**src/rtl/ccff_chain_loader_pkg.sv**
```systemverilog
// Shared types and defaults for the configuration-chain loader.
// The readback/verify pass is built only when CCFF_READBACK_EN is defined.
package ccff_pkg;

    localparam int DEF_DATA_W    = 8;
    localparam int DEF_CHAIN_LEN = 48;

    typedef enum logic [1:0] {
        E_IDLE   = 2'd0,
        E_LOAD   = 2'd1,
        E_VERIFY = 2'd2,
        E_DONE   = 2'd3
    } ccff_state_e;

    localparam logic [1:0] ST_IDLE   = E_IDLE;
    localparam logic [1:0] ST_LOAD   = E_LOAD;
    localparam logic [1:0] ST_VERIFY = E_VERIFY;
    localparam logic [1:0] ST_DONE   = E_DONE;

    function automatic int ceil_div(input int a, input int b);
        return (a + b - 1) / b;
    endfunction

endpackage

```
**src/rtl/ccff_chain_loader_if.sv**
```systemverilog
// Bitstream word stream (valid/ready) feeding the chain loader.
interface ccff_chain_loader_if #(
    parameter int DATA_W = 8
) ();
    logic [DATA_W-1:0] cfg_data;
    logic              cfg_valid;
    logic              cfg_ready;

    modport master (output cfg_data, output cfg_valid, input  cfg_ready);
    modport slave  (input  cfg_data, input  cfg_valid, output cfg_ready);
endinterface

```
**src/rtl/ccff_chain_loader_serializer.sv**
```systemverilog
// MSB-first PISO for one bitstream word; emits at most one bit per cycle and
// takes the next word while the last held bit leaves, so streams have no bubble.
module ccff_serializer #(
    parameter int DATA_W = 8
) (
    input  logic              prog_clk,
    input  logic              prog_reset,
    input  logic              i_clear,
    input  logic              i_emit_en,
    input  logic              i_accept_en,
    input  logic [DATA_W-1:0] i_data,
    input  logic              i_valid,
    output logic              o_ready,
    output logic              o_bit_vld,
    output logic              o_bit
);
    localparam int FILL_W = $clog2(DATA_W + 1);

    logic [DATA_W-1:0] r_sr;
    logic [FILL_W-1:0] r_fill;
    logic              w_held;
    logic              w_take;

    assign w_held    = i_emit_en && (r_fill != '0);
    assign o_ready   = i_accept_en && i_emit_en &&
                       ((r_fill == '0) || (r_fill == FILL_W'(1)));
    assign w_take    = o_ready && i_valid;
    assign o_bit_vld = w_held || w_take;
    // A word taken into an empty register supplies its MSB straight away.
    assign o_bit     = w_held ? r_sr[DATA_W-1] : i_data[DATA_W-1];

    always_ff @(posedge prog_clk) begin
        if (prog_reset || i_clear) begin
            r_sr   <= '0;
            r_fill <= '0;
        end else if (w_take) begin
            if (w_held) begin
                r_sr   <= i_data;
                r_fill <= FILL_W'(DATA_W);
            end else begin
                r_sr   <= i_data << 1;
                r_fill <= FILL_W'(DATA_W - 1);
            end
        end else if (w_held) begin
            r_sr   <= r_sr << 1;
            r_fill <= r_fill - FILL_W'(1);
        end
    end
endmodule

```
**src/rtl/ccff_chain_loader.sv**
```systemverilog
// Drives a configuration flip-flop chain from a word stream, MSB first.
// Define CCFF_READBACK_EN to add a recirculating popcount verify pass.
module ccff_chain_loader
    import ccff_pkg::*;
#(
    parameter int DATA_W    = DEF_DATA_W,
    parameter int CHAIN_LEN = DEF_CHAIN_LEN,
    parameter int CNT_W     = $clog2(CHAIN_LEN + 1)
) (
    input  logic               prog_clk,
    input  logic               prog_reset,
    input  logic               start,
    ccff_chain_loader_if.slave cfg,
    output logic               ccff_head,
    output logic               ccff_shift_en,
    input  logic               ccff_tail,
    output logic               busy,
    output logic               done,
    output logic [CNT_W-1:0]   bit_count,
    output logic               cfg_error
);
    localparam int NWORDS = ceil_div(CHAIN_LEN, DATA_W);
    localparam int WCNT_W = $clog2(NWORDS + 1);

    logic [1:0]        r_state;
    logic              r_head;
    logic              r_shift_en;
    logic [CNT_W-1:0]  r_bit_count;
    logic [CNT_W-1:0]  r_issued;
    logic [WCNT_W-1:0] r_words;
    logic              w_start;
    logic              w_in_load;
    logic              w_emit_en;
    logic              w_accept_en;
    logic              w_last_shift;
    logic              w_ready;
    logic              w_bit_vld;
    logic              w_bit;

    assign w_start      = start && ((r_state == ST_IDLE) || (r_state == ST_DONE));
    assign w_in_load    = (r_state == ST_LOAD);
    // r_issued runs one cycle ahead of r_bit_count; it stops emission at the chain length.
    assign w_emit_en    = w_in_load && (r_issued != CNT_W'(CHAIN_LEN));
    assign w_accept_en  = w_in_load && (r_words != WCNT_W'(NWORDS));
    assign w_last_shift = w_in_load && r_shift_en && (r_bit_count == CNT_W'(CHAIN_LEN - 1));

    ccff_serializer #(.DATA_W(DATA_W)) u_ser (
        .prog_clk    (prog_clk),
        .prog_reset  (prog_reset),
        .i_clear     (w_start),
        .i_emit_en   (w_emit_en),
        .i_accept_en (w_accept_en),
        .i_data      (cfg.cfg_data),
        .i_valid     (cfg.cfg_valid),
        .o_ready     (w_ready),
        .o_bit_vld   (w_bit_vld),
        .o_bit       (w_bit)
    );

    assign cfg.cfg_ready = w_ready;
    assign ccff_shift_en = r_shift_en;
    assign busy          = (r_state == ST_LOAD) || (r_state == ST_VERIFY);
    assign done          = (r_state == ST_DONE);
    assign bit_count     = r_bit_count;

`ifdef CCFF_READBACK_EN
    logic [CNT_W-1:0] r_ones_wr;
    logic [CNT_W-1:0] r_ones_rd;
    logic [CNT_W-1:0] r_vcnt;
    logic             r_cfg_error;
    logic             w_vlast;

    assign w_vlast   = (r_state == ST_VERIFY) && (r_vcnt == CNT_W'(CHAIN_LEN - 1));
    // The tail must feed the head combinationally, otherwise the loop is one bit too long.
    assign ccff_head = (r_state == ST_VERIFY) ? ccff_tail : r_head;
    assign cfg_error = r_cfg_error;

    always_ff @(posedge prog_clk) begin
        if (prog_reset || w_start) begin
            r_ones_wr   <= '0;
            r_ones_rd   <= '0;
            r_vcnt      <= '0;
            r_cfg_error <= 1'b0;
        end else if (w_in_load) begin
            if (r_shift_en && r_head)
                r_ones_wr <= r_ones_wr + CNT_W'(1);
        end else if (r_state == ST_VERIFY) begin
            r_ones_rd <= r_ones_rd + CNT_W'(ccff_tail);
            r_vcnt    <= r_vcnt + CNT_W'(1);
            if (w_vlast)
                r_cfg_error <= ((r_ones_rd + CNT_W'(ccff_tail)) != r_ones_wr);
        end
    end
`else
    logic w_unused_tail;

    assign w_unused_tail = ccff_tail;
    assign ccff_head     = r_head;
    assign cfg_error     = 1'b0;
`endif

    always_ff @(posedge prog_clk) begin
        if (prog_reset) begin
            r_state     <= ST_IDLE;
            r_head      <= 1'b0;
            r_shift_en  <= 1'b0;
            r_bit_count <= '0;
            r_issued    <= '0;
            r_words     <= '0;
        end else if (w_start) begin
            r_state     <= ST_LOAD;
            r_shift_en  <= 1'b0;
            r_bit_count <= '0;
            r_issued    <= '0;
            r_words     <= '0;
        end else if (w_in_load) begin
            r_shift_en <= w_bit_vld;
            if (w_bit_vld) begin
                r_head   <= w_bit;
                r_issued <= r_issued + CNT_W'(1);
            end
            if (w_ready && cfg.cfg_valid)
                r_words <= r_words + WCNT_W'(1);
            if (r_shift_en)
                r_bit_count <= r_bit_count + CNT_W'(1);
            if (w_last_shift) begin
`ifdef CCFF_READBACK_EN
                r_state    <= ST_VERIFY;
                r_shift_en <= 1'b1;
`else
                r_state    <= ST_DONE;
`endif
            end
        end
`ifdef CCFF_READBACK_EN
        else if (w_vlast) begin
            r_state    <= ST_DONE;
            r_shift_en <= 1'b0;
        end
`endif
    end
endmodule

```
**src/flat_wrapper.sv**
```systemverilog
// flat-port wrapper written by rule: the top's interface ports become plain ports
module ccff_chain_loader_flat import ccff_pkg::*;
#(
    parameter int DATA_W    = DEF_DATA_W,
    parameter int CHAIN_LEN = DEF_CHAIN_LEN,
    parameter int CNT_W     = $clog2(CHAIN_LEN + 1)
)
  (prog_clk, prog_reset, start, ccff_head, ccff_shift_en, ccff_tail, busy, done, bit_count, cfg_error, cfg_cfg_data, cfg_cfg_valid, cfg_cfg_ready);
  ccff_chain_loader_if #(.DATA_W(DATA_W)) cfg_i ();
  input  logic prog_clk;
  input  logic prog_reset;
  input  logic start;
  output logic ccff_head;
  output logic ccff_shift_en;
  input  logic ccff_tail;
  output logic busy;
  output logic done;
  output logic [CNT_W-1:0] bit_count;
  output logic cfg_error;
  input wire logic [$bits(cfg_i.cfg_data)-1:0] cfg_cfg_data;
  input wire logic [$bits(cfg_i.cfg_valid)-1:0] cfg_cfg_valid;
  output wire logic [$bits(cfg_i.cfg_ready)-1:0] cfg_cfg_ready;
  assign cfg_i.cfg_data = cfg_cfg_data;
  assign cfg_i.cfg_valid = cfg_cfg_valid;
  assign cfg_cfg_ready = cfg_i.cfg_ready;
  ccff_chain_loader #(.DATA_W(DATA_W), .CHAIN_LEN(CHAIN_LEN), .CNT_W(CNT_W)) u_core (.prog_clk(prog_clk), .prog_reset(prog_reset), .start(start), .cfg(cfg_i), .ccff_head(ccff_head), .ccff_shift_en(ccff_shift_en), .ccff_tail(ccff_tail), .busy(busy), .done(done), .bit_count(bit_count), .cfg_error(cfg_error));
endmodule
```
**config.mk**
```make
export PLATFORM = ihp-sg13g2
export DESIGN_NAME = ccff_chain_loader_flat
export DESIGN_NICKNAME = d
export VERILOG_FILES = /design/src/rtl/ccff_chain_loader_pkg.sv /design/src/rtl/ccff_chain_loader_if.sv /design/src/rtl/ccff_chain_loader_serializer.sv /design/src/rtl/ccff_chain_loader.sv /design/src/flat_wrapper.sv
export SDC_FILE = /design/constraint.sdc
export NUM_CORES = 1
export LEC_CHECK = 0
export BUFFER_PORTS_ARGS = -buffer_cell sg13g2_buf_4
export CORE_MARGIN = 24
export CORE_UTILIZATION = 50
export CTS_BUF_LIST = sg13g2_buf_8
export DETAILED_ROUTE_END_ITERATION = 8
export GPL_ROUTABILITY_DRIVEN = 0
export PLACE_DENSITY = 0.82
export SYNTH_ARGS = -nofsm -noshare
export SYNTH_HDL_FRONTEND = slang
export SYNTH_SLANG_ARGS = --single-unit
```
**constraint.sdc**
```tcl
create_clock -name prog_clk -period 1.4 [get_ports prog_clk]
set_clock_uncertainty 0.2 [all_clocks]
set_input_delay 0.28 -clock prog_clk [delete_from_list [all_inputs] [get_ports prog_clk]]
set_output_delay 0.28 -clock prog_clk [all_outputs]
set_load 0.03 [all_outputs]
```
==> metrics, run 1 <==
Tap Count=0; placed insts=236; row cnt=19; IO Port Bufs=22; kind of critical path=flop to output pin; GR Overflow Total=0; fin nets=between 200 and 300; vias=1422; post-layout power=2.20 mW; Slew Viols, Final=0; Pleak=around 130 nW; Seq/Total Area, Yosys=51.2%; Clock Path Buffers=2; Pre-antenna DRT Iters=4; RSZ-0062 raised after global routing=yes; Synth Flop Type=dfrbpq_1; Max rail drop VDD=roughly 6000 µV; die width=125 µm; fin crit period=around 1400 ps; PD cells=approximately 550 nW/µm²; # hold bufs at CTS=0; Setup violations, final=0; CTS tree=done; vias in the first global route=around 1400; detailed placement HPWL=a little under 4 mm; Multi-input gate area=1330 µm²; Register Area=approximately 1500 µm²; via density per instance=5.41; synthesized flop and latch total=31; Clock Tree Root=buf_8; Min Hold Slack=54.5 ps; Reg clk slew, reported paths=roughly 20 ps; Post-Place Cell Area=~3600 µm²; GRT Total Usage=4.62%; Residual DRC=0; Iter 0 DRT Violations=75; Max-slew headroom=approximately nine tenths; Final Cycle Share=a little over nine tenths; CORE AREA=5520 µm²; Initial Util=53.8%; Syn Inst Count=about 180; antenna violations before repair=0; setup TNS=0 ps; Least-Margin Pin Slew=roughly 250 ps; max-fanout violation count=0; largest net degree at the start of global routing=9; CTS buffer count=9; CP Data Required Time=roughly 900 ps; die area=15600 µm²; area grow syn2layout=33.6%; IO Pins=25; setup ws final=between 15 and 20 ps; Routed WL per cell=20.8 µm; # diodes=0; Die Y=about 130 µm; Fillers=240; post-route ant nets=0; Post-Place Setup Slack=-23.7 ps; startpoint types=flop; final hold viol count=0; Synth cell types=31; Util after Layout=slightly above 70%; H-tree depth=3; Syn Area/Cell=around 17 µm²; fmax=roughly 0.72 GHz; WL final=between 5 and 6 mm; Synth Cell Area=2970 µm²; Clock Latency Late Sink=roughly 160 ps; Worst Path Max Fanout=5; Critical Path AT=around 900 ps; Final Non-Filler Cells=263; first-pass GRT wire length=8.11 mm; worst hold path type=primary input to flop; Finished Cell Area=around 4000 µm²; Max-Cap Viols=0; crit path capture type=output pin; share of layout cells above drive strength 1=around a fifth; Synth Warn #=1; status=completed; clock sinks=31
## layer usage
metal	GRT usage, %	share of wire [%]	wire [µm]	up-vias
Metal1	-	-	-	777
Metal2	12.1	60	3290	623
Metal3	6.97	38	2110	22
Metal4	0	1.5	83	0
Metal5	0	0	0	-
## state kept, by name, summed over array words and instances (netlist names)
register and cells:
u_core.bit_count 6, u_core.ccff_head 1, u_core.ccff_shift_en 1, u_core.r_issued 6
u_core.r_state 2, u_core.r_words 3, u_core.u_ser.r_fill 4, u_core.u_ser.r_sr 8
## cell type report
class / count / area share (%)
Clock buffer: 9 / 5.36
Sequential cell: 31 / 38.7
Inverter: 6 / 0.824
Multi-Input combinational cell: 129 / 33.6
Timing Repair Buffer: 55 / 15.5
Tie cell: 32 / 5.86
Clock inverter: 1 / 0.137
## cells in the final DEF, fill, tap and decap left out
| cell | n |
|---|---|
| a21o_1 | 1 |
| a21oi_1 | 17 |
| a21oi_2 | 1 |
| a221oi_1 | 3 |
| a22oi_1 | 7 |
| and2_1 | 12 |
| and3_1 | 2 |
| and3_2 | 2 |
| and4_1 | 1 |
| buf_1 | 26 |
| buf_2 | 4 |
| buf_4 | 22 |
| buf_8 | 12 |
| dfrbpq_1 | 23 |
| dfrbpq_2 | 8 |
| inv_1 | 7 |
| mux2_1 | 2 |
| nand2_1 | 7 |
| nand2_2 | 2 |
| nand2b_2 | 1 |
| nand3_1 | 4 |
| nand3b_1 | 3 |
| nand4_1 | 3 |
| nor2_1 | 17 |
| nor2_2 | 1 |
| nor2b_1 | 8 |
| nor3_1 | 3 |
| nor3_2 | 1 |
| nor4_2 | 1 |
| o21ai_1 | 14 |
| or3_1 | 3 |
| tiehi | 31 |
| tielo | 1 |
| xnor2_1 | 6 |
| xor2_1 | 7 |
## worst paths after layout
path | startpoint | to | slack (ps) | depth (start not counted)
worst max-delay path | u_core.r_issued[1] | cfg_cfg_ready | 20 | 4
worst min-delay path | prog_reset | u_core.r_state[0] | 50 | 2
worst max register to register | u_core.u_ser.r_fill[1] | u_core.u_ser.r_fill[2] | 40 | 6
worst min register to register | u_core.u_ser.r_sr[0] | u_core.u_ser.r_sr[0] | 110 | 2
## synthesized netlist by cell type, types with 2 or more instances
| cell | number | area, µm² |
|---|---|---|
| nand3b_1 | 3 | 38.1 |
| o21ai_1 | 14 | 127 |
| and2_1 | 12 | 109 |
| a221oi_1 | 3 | 43.5 |
| nand3_1 | 4 | 36.3 |
| nor3_1 | 3 | 27.2 |
| dfrbpq_1 | 31 | 1520 |
| nor2_1 | 18 | 131 |
| nor2b_1 | 8 | 72.6 |
| and3_1 | 4 | 50.8 |
| a21oi_1 | 17 | 154 |
| mux2_1 | 2 | 36.3 |
| inv_1 | 6 | 32.7 |
| buf_1 | 8 | 58.1 |
| nand4_1 | 3 | 32.7 |
| a22oi_1 | 7 | 75.9 |
| xor2_1 | 7 | 102 |
| xnor2_1 | 6 | 87.1 |
| nand2_1 | 8 | 58.1 |
| or3_1 | 3 | 38.1 |
## kinds of logic after synthesis
family,share of synthesized area [%]
XOR/XNOR,6.36
AND/OR/NAND/NOR,22.4
AO/OA/AOI/OAI,14.4
buffers and inverters,3.85
multiplexers,1.22
other,0.489
flip-flops,51.2
## what timing repair did
item,in CTS,in global routing
pin swaps,2,14
setup buffers,3,14
resized for setup,3,16
endpoints found under the setup margin,2,20
gates cloned,0,0
## where the power goes
group	internal [mW]	total, mW	switching, mW
combinational	0.103	0.227	0.124
clock	0.472	0.716	0.244
sequential	1.24	1.25	0.0151
## worst max-delay path, stage by stage, from the launching register on
cell and delay, ps:
dfrbpq_2 190, nor4_2 200, a21oi_2 150, and3_1 110, buf_4 90
No activity file was read; power rests on OpenSTA's default activity.
==> run 2, diff against run 1 <==
- PLACE_DENSITY: 0.82 -> 0.81
- SYNTH_HIERARCHICAL: default -> 1
==> metrics, run 2 <==
status=complete, but fails checks; violated checks=negative setup slack; # diodes=0; Pre-antenna DRT Iters=4; CTS buffer count=9; worst hold path type=primary input to flop; IO Port Bufs=22; Iter 0 DRT Violations=61; Critical Path AT=approximately 1000 ps; Residual DRC=0; Min Hold Slack=around 49 ps; die area=roughly 16000 µm²; Metal4 WL=~140 µm; Commonest cells post-synth=dfrbpq_1 (31), a21oi_1 (18), nand2_1 (14); Clock Latency Late Sink=~170 ps; detailed placement HPWL=around 4.4 mm; Synth Warn #=5; vias=~1500; Clock Path Buffers=2; WL Metal2=around 3.4 mm; die width=approximately 130 µm; PD cells=just over 500 nW/µm²; Setup violations, final=19; crit path from=u_core/r_issued[4]; Synth Cell Area=3150 µm²; Max rail drop VDD=between 5000 and 6000 µV; GR Overflow Total=0; # hold bufs at CTS=0; setup ws final=-107 ps; Max-slew headroom=92.5%; Least-Margin Pin Slew=~190 ps; placed insts=approximately 270; Yosys top cell area share=between 40% and 50%; final hold viol count=0; crit path capture type=output pin; R2R Path Start=u_core/r_state[1]; Seq/Total Area, Yosys=48.3%; vias in the first global route=~1600; Clock Tree Root=buf_8; number of flip-flops in the largest register=8; area leader, netlist=dfrbpq_1; antenna violations before repair=0; IO Pins=25; Syn Area/Cell=~17 µm²; synthesized flop and latch total=31; area grow syn2layout=35.6%; Synth cell types=31; Max-Cap Viols=0; Synth Flop Type=dfrbpq_1; Routed WL per cell=about 20 µm; GRT Total Usage=between 5 and 6%; Reg clk slew, reported paths=30 ps; Biggest register=u_core/u_ser/r_sr; Tap Count=0; commonest cells after routing, fill and taps aside=tiehi (31), buf_1 (30), dfrbpq_1 (27); post-route ant nets=0; Util after Layout=a little under three quarters; CORE AREA=roughly 6000 µm²; share of layout cells above drive strength 1=around 28%; synth top area cells=dfrbpq_1 (48%), xor2_1 (5.5%), a21oi_1 (5.2%); first-pass GRT wire length=approximately 9.2 mm; CTS tree=done; startpoint types=flop; Pleak=between 100 and 150 nW; Final Non-Filler Cells=roughly 280; CP Data Required Time=about 900 ps; fin crit period=around 1500 ps; via density per instance=about 5.3; Syn Inst Count=185; Slew Viols, Final=0; Final Cycle Share=108%; Fillers=between 200 and 300; row cnt=20; fmax=around 0.66 GHz; clock sinks=31; most common cell after layout, fill and taps aside=tiehi; WL final=roughly 5.7 mm; H-tree depth=3; max-fanout violation count=0; routed wl Metal3=roughly 2.1 mm; fin nets=roughly 300; Die Y=~130 µm; Hold Path Origin=prog_reset; count leader, synth=dfrbpq_1; RSZ-0062 raised after global routing=yes; Worst Path Max Fanout=4; largest net degree at the start of global routing=9; Initial Util=52.5%; kind of critical path=flop to output pin
[run 2: changes by cell type in the layout (fill, tap and decap cells not counted), sizes merged, moves of 6 or more]
| cell | delta |
|---|---|
| buf | +12 |
| a22oi | -7 |
| and2 | -7 |
| nand3 | +7 |
| o21ai | -6 |
[run 2: what timing repair did]
action / in CTS / in global routing
gates resized for setup: 16 / 11
pin swaps: 5 / 10
setup buffers: 3 / 0
endpoints found under the setup margin: 23 / 24
[run 2: logic make-up after synthesis]
kind of cell    after synthesis  synth area share (%)
compound gates               35                  11.6
xor+xnor                     16                  7.38
buf+inv                      19                  7.21
flops                        31                  48.3
mux                           2                  1.15
other cells                   3                 0.692
simple gates                 79                  23.7
[run 2: path summary, 6_finish.rpt]
check | end | slack [ps] | cells after the start
setup reg to reg | u_core/r_issued[5] | -80 | 11
hold / removal | u_core/ccff_head | 50 | 2
setup / recovery | cfg_cfg_ready | -110 | 7
hold reg to reg | u_core/u_ser/r_sr[2] | 100 | 2
[run 2: layout make-up]
cell class	instances	area, µm²	share of cell area, %
inverters	6	39.9	0.935
flip-flops and latches	31	1530	35.8
tie cells	32	232	5.44
clock inverters	6	32.7	0.765
repair buffers	67	780	18.3
clock buffers	9	212	4.97
multi-input cells	132	1440	33.8
[run 2: routing by layer]
metal,vias to the layer above,part of all wire [%],global-route usage [%]
Metal2,635,60,14.4
Metal3,38,37,7.25
Metal5,-,0.32,0
Metal1,826,-,-
Metal4,4,2.5,0
[run 2: where the power goes]
part	total [mW]	switching, mW	internal, mW
Sequential	1.22	0.00609	1.22
Combinational	0.187	0.0987	0.0885
Clock	0.746	0.262	0.483
[run 2: critical path, cell delays in order, from the launching register on]
cell and delay [ps]:
dfrbpq_2 190, inv_4 30, nor4_2 170, a21oi_2 110
buf_2 110, and3_2 90, buf_2 80, buf_8 80
[run 2: through the flow]
step	setup slack (ps)	power, mW	instance area [µm²]	TNS [ps]
6_report	-107	2.16	4270	-810
5_1_grt	-205	2.24	4270	-2980
4_1_cts	-99.3	2.16	4230	-602
3_5_place_dp	-91.4	1.40	3860	-896
3_3_place_gp	-49.7	1.40	3860	-446
2_1_floorplan	-134	1.35	3400	-444
==> run 3, diff against run 2 <==
- PLACE_DENSITY: 0.81 -> 0.72
==> metrics, run 3 (synthesis gave the netlist of run 2 again) <==
status=complete, but fails checks; violated checks=negative setup slack; Buf/Inv on CP=6; Max-Cap Viols=0; row cnt=20; final hold viol count=0; Min Hold Slack=roughly 48 ps; fin nets=roughly 300; Residual DRC=0; Register Area=around 1500 µm²; GRT Total Usage=about 5.6%; Critical Path AT=around 1400 ps; Clock Tree Root=buf_8; Post-Place Cell Area=3860 µm²; number of flip-flops in the largest register=8; Die Y=~130 µm; Iter 0 DRT Violations=around 120; R2R Path Start=u_core/r_state[1]; vias in the first global route=~1600; fmax=0.653 GHz; critical path, cell by cell=inv_2 -> nand2_2 -> buf_2 -> a21oi_2 -> buf_2 -> buf_8 -> and4_1 -> buf_8 -> buf_16 -> a21oi_1 -> a221oi_1; Worst Path Max Fanout=6; share of layout cells above drive strength 1=roughly 30%; routed wl Metal3=approximately 2.6 mm; crit path capture type=flop; Fillers=266; die area=around 16000 µm²; Worst Hold Endpoint=u_core/ccff_head; Max-slew headroom=between 90% and 100%; CORE AREA=between 5000 and 6000 µm²; detailed placement HPWL=4.57 mm; crit path from=u_core/r_state[1]; hold depth=2; Multi-input gate area=roughly 1500 µm²; kind of critical path=flop to flop; Least-Margin Pin Slew=216 ps; CTS buffer count=9; Final Cycle Share=109%; WL Metal2=around 3.4 mm; cell family with most CP delay=buffers and inverters; Final Non-Filler Cells=around 290; max-fanout violation count=0; Clock Latency Late Sink=170 ps; Setup violations, final=19; H-tree depth=3; worst hold path type=primary input to flop; largest net degree at the start of global routing=9; die width=127 µm; antenna violations before repair=0; Pre-antenna DRT Iters=4; fin crit period=around 1500 ps; CTS tree=done; Finished Cell Area=about 4400 µm²; area grow syn2layout=39.6%; Max rail drop VDD=roughly 5400 µV; first-pass GRT wire length=9.92 mm; Tap Count=0; Initial Util=a little over half; setup ws final=-132 ps; PD cells=499 nW/µm²; Routed WL per cell=between 20 and 25 µm; vias=between 1500 and 2000; RSZ-0062 raised after global routing=yes; IO Port Bufs=22; Hold Path Origin=prog_reset; post-route ant nets=0; Pleak=roughly 130 nW; # diodes=0; Slowest-stage cell, CP=dfrbpq_2; CP Data Required Time=~1200 ps; commonest cells after routing, fill and taps aside=tiehi (31), buf_1 (30), dfrbpq_1 (26); clock sinks=31; IO Pins=25; Worst R2R Path Depth=11; placed insts=~260; R2R Setup Slk=-130 ps; Slew Viols, Final=0; Clock Path Buffers=2; # hold bufs at CTS=0; Util after Layout=roughly 73%; Metal4 WL=just over 300 µm; CP max stage delay=180 ps; most common cell after layout, fill and taps aside=tiehi; Post-Place Setup Slack=-84.0 ps; Reg clk slew, reported paths=approximately 30 ps; WL final=approximately 6.3 mm; via density per instance=5.72; Biggest register=u_core/u_ser/r_sr; GR Overflow Total=0; RR Endpoint=u_core/u_ser/r_sr[1]; startpoint types=flop
-- run 3: cell types whose count changed in the layout (fill, tap and decap cells not counted), moves of 2 or more --
cell | before | now
nand2_1 | 9 | 11
a21oi_2 | 4 | 7
buf_16 | 0 | 2
nor2_2 | 10 | 12
a21oi_1 | 14 | 11
nor2_1 | 12 | 10
nand2_2 | 5 | 3
-- run 3: routing by layer --
layer / vias to the layer above / global-route usage [%] / share of wire (%)
Metal4: 0 / 0 / 4.9
Metal5: - / 0 / 0
Metal3: 78 / 8.55 / 41
Metal1: 832 / - / -
Metal2: 733 / 14.5 / 54
-- run 3: where the power goes --
| group | switching (mW) | internal, mW |
|---|---|---|
| Clock | 0.275 | 0.486 |
| Sequential | 0.00651 | 1.22 |
| Combinational | 0.108 | 0.0965 |
| Total | 0.390 | 1.80 |
-- run 3: layout make-up --
| type | count | area share (%) |
|---|---|---|
| clock buffer | 9 | 4.83 |
| tie | 32 | 5.29 |
| timing repair buffer | 70 | 20.2 |
| multi-input combinational | 132 | 33.3 |
| inverter | 6 | 0.826 |
| sequential | 31 | 34.8 |
| clock inverter | 7 | 0.867 |
-- run 3: through the flow --
stage                     TNS [ps]  power [mW]
final                        -1160        2.19
after global routing         -2760        2.26
after CTS                     -728        2.18
after detailed placement      -845        1.40
after global placement        -367        1.39
after floorplan               -444        1.35
-- run 3: worst max path at each step --
stage	slack (ps)	cells past startpoint	end
5_1_grt	-220	11	u_core/u_ser/r_sr[1]
2_1_floorplan	-130	11	u_core/r_issued[5]
6_report	-130	11	u_core/u_ser/r_sr[1]
4_1_cts	-90	11	u_core/u_ser/r_sr[7]
3_5_place_dp	-80	10	u_core/u_ser/r_sr[5]
3_3_place_gp	-60	11	u_core/r_issued[5]
-- run 3: worst register-to-register path, stage by stage (launching register included) --
cell	delay, ps
dfrbpq_2	180
inv_2	30
nand2_2	60
buf_2	90
a21oi_2	90
buf_2	110
buf_8	70
and4_1	170
buf_8	110
buf_16	70
a21oi_1	30
a221oi_1	170
-- run 3: repair_timing --
action                                  in CTS  in global routing
endpoints found under the hold margin        0                  0
setup buffers                                6                  3
pin swaps                                   17                  9
gates resized for setup                     21                 15
endpoints found under the setup margin      20                 23
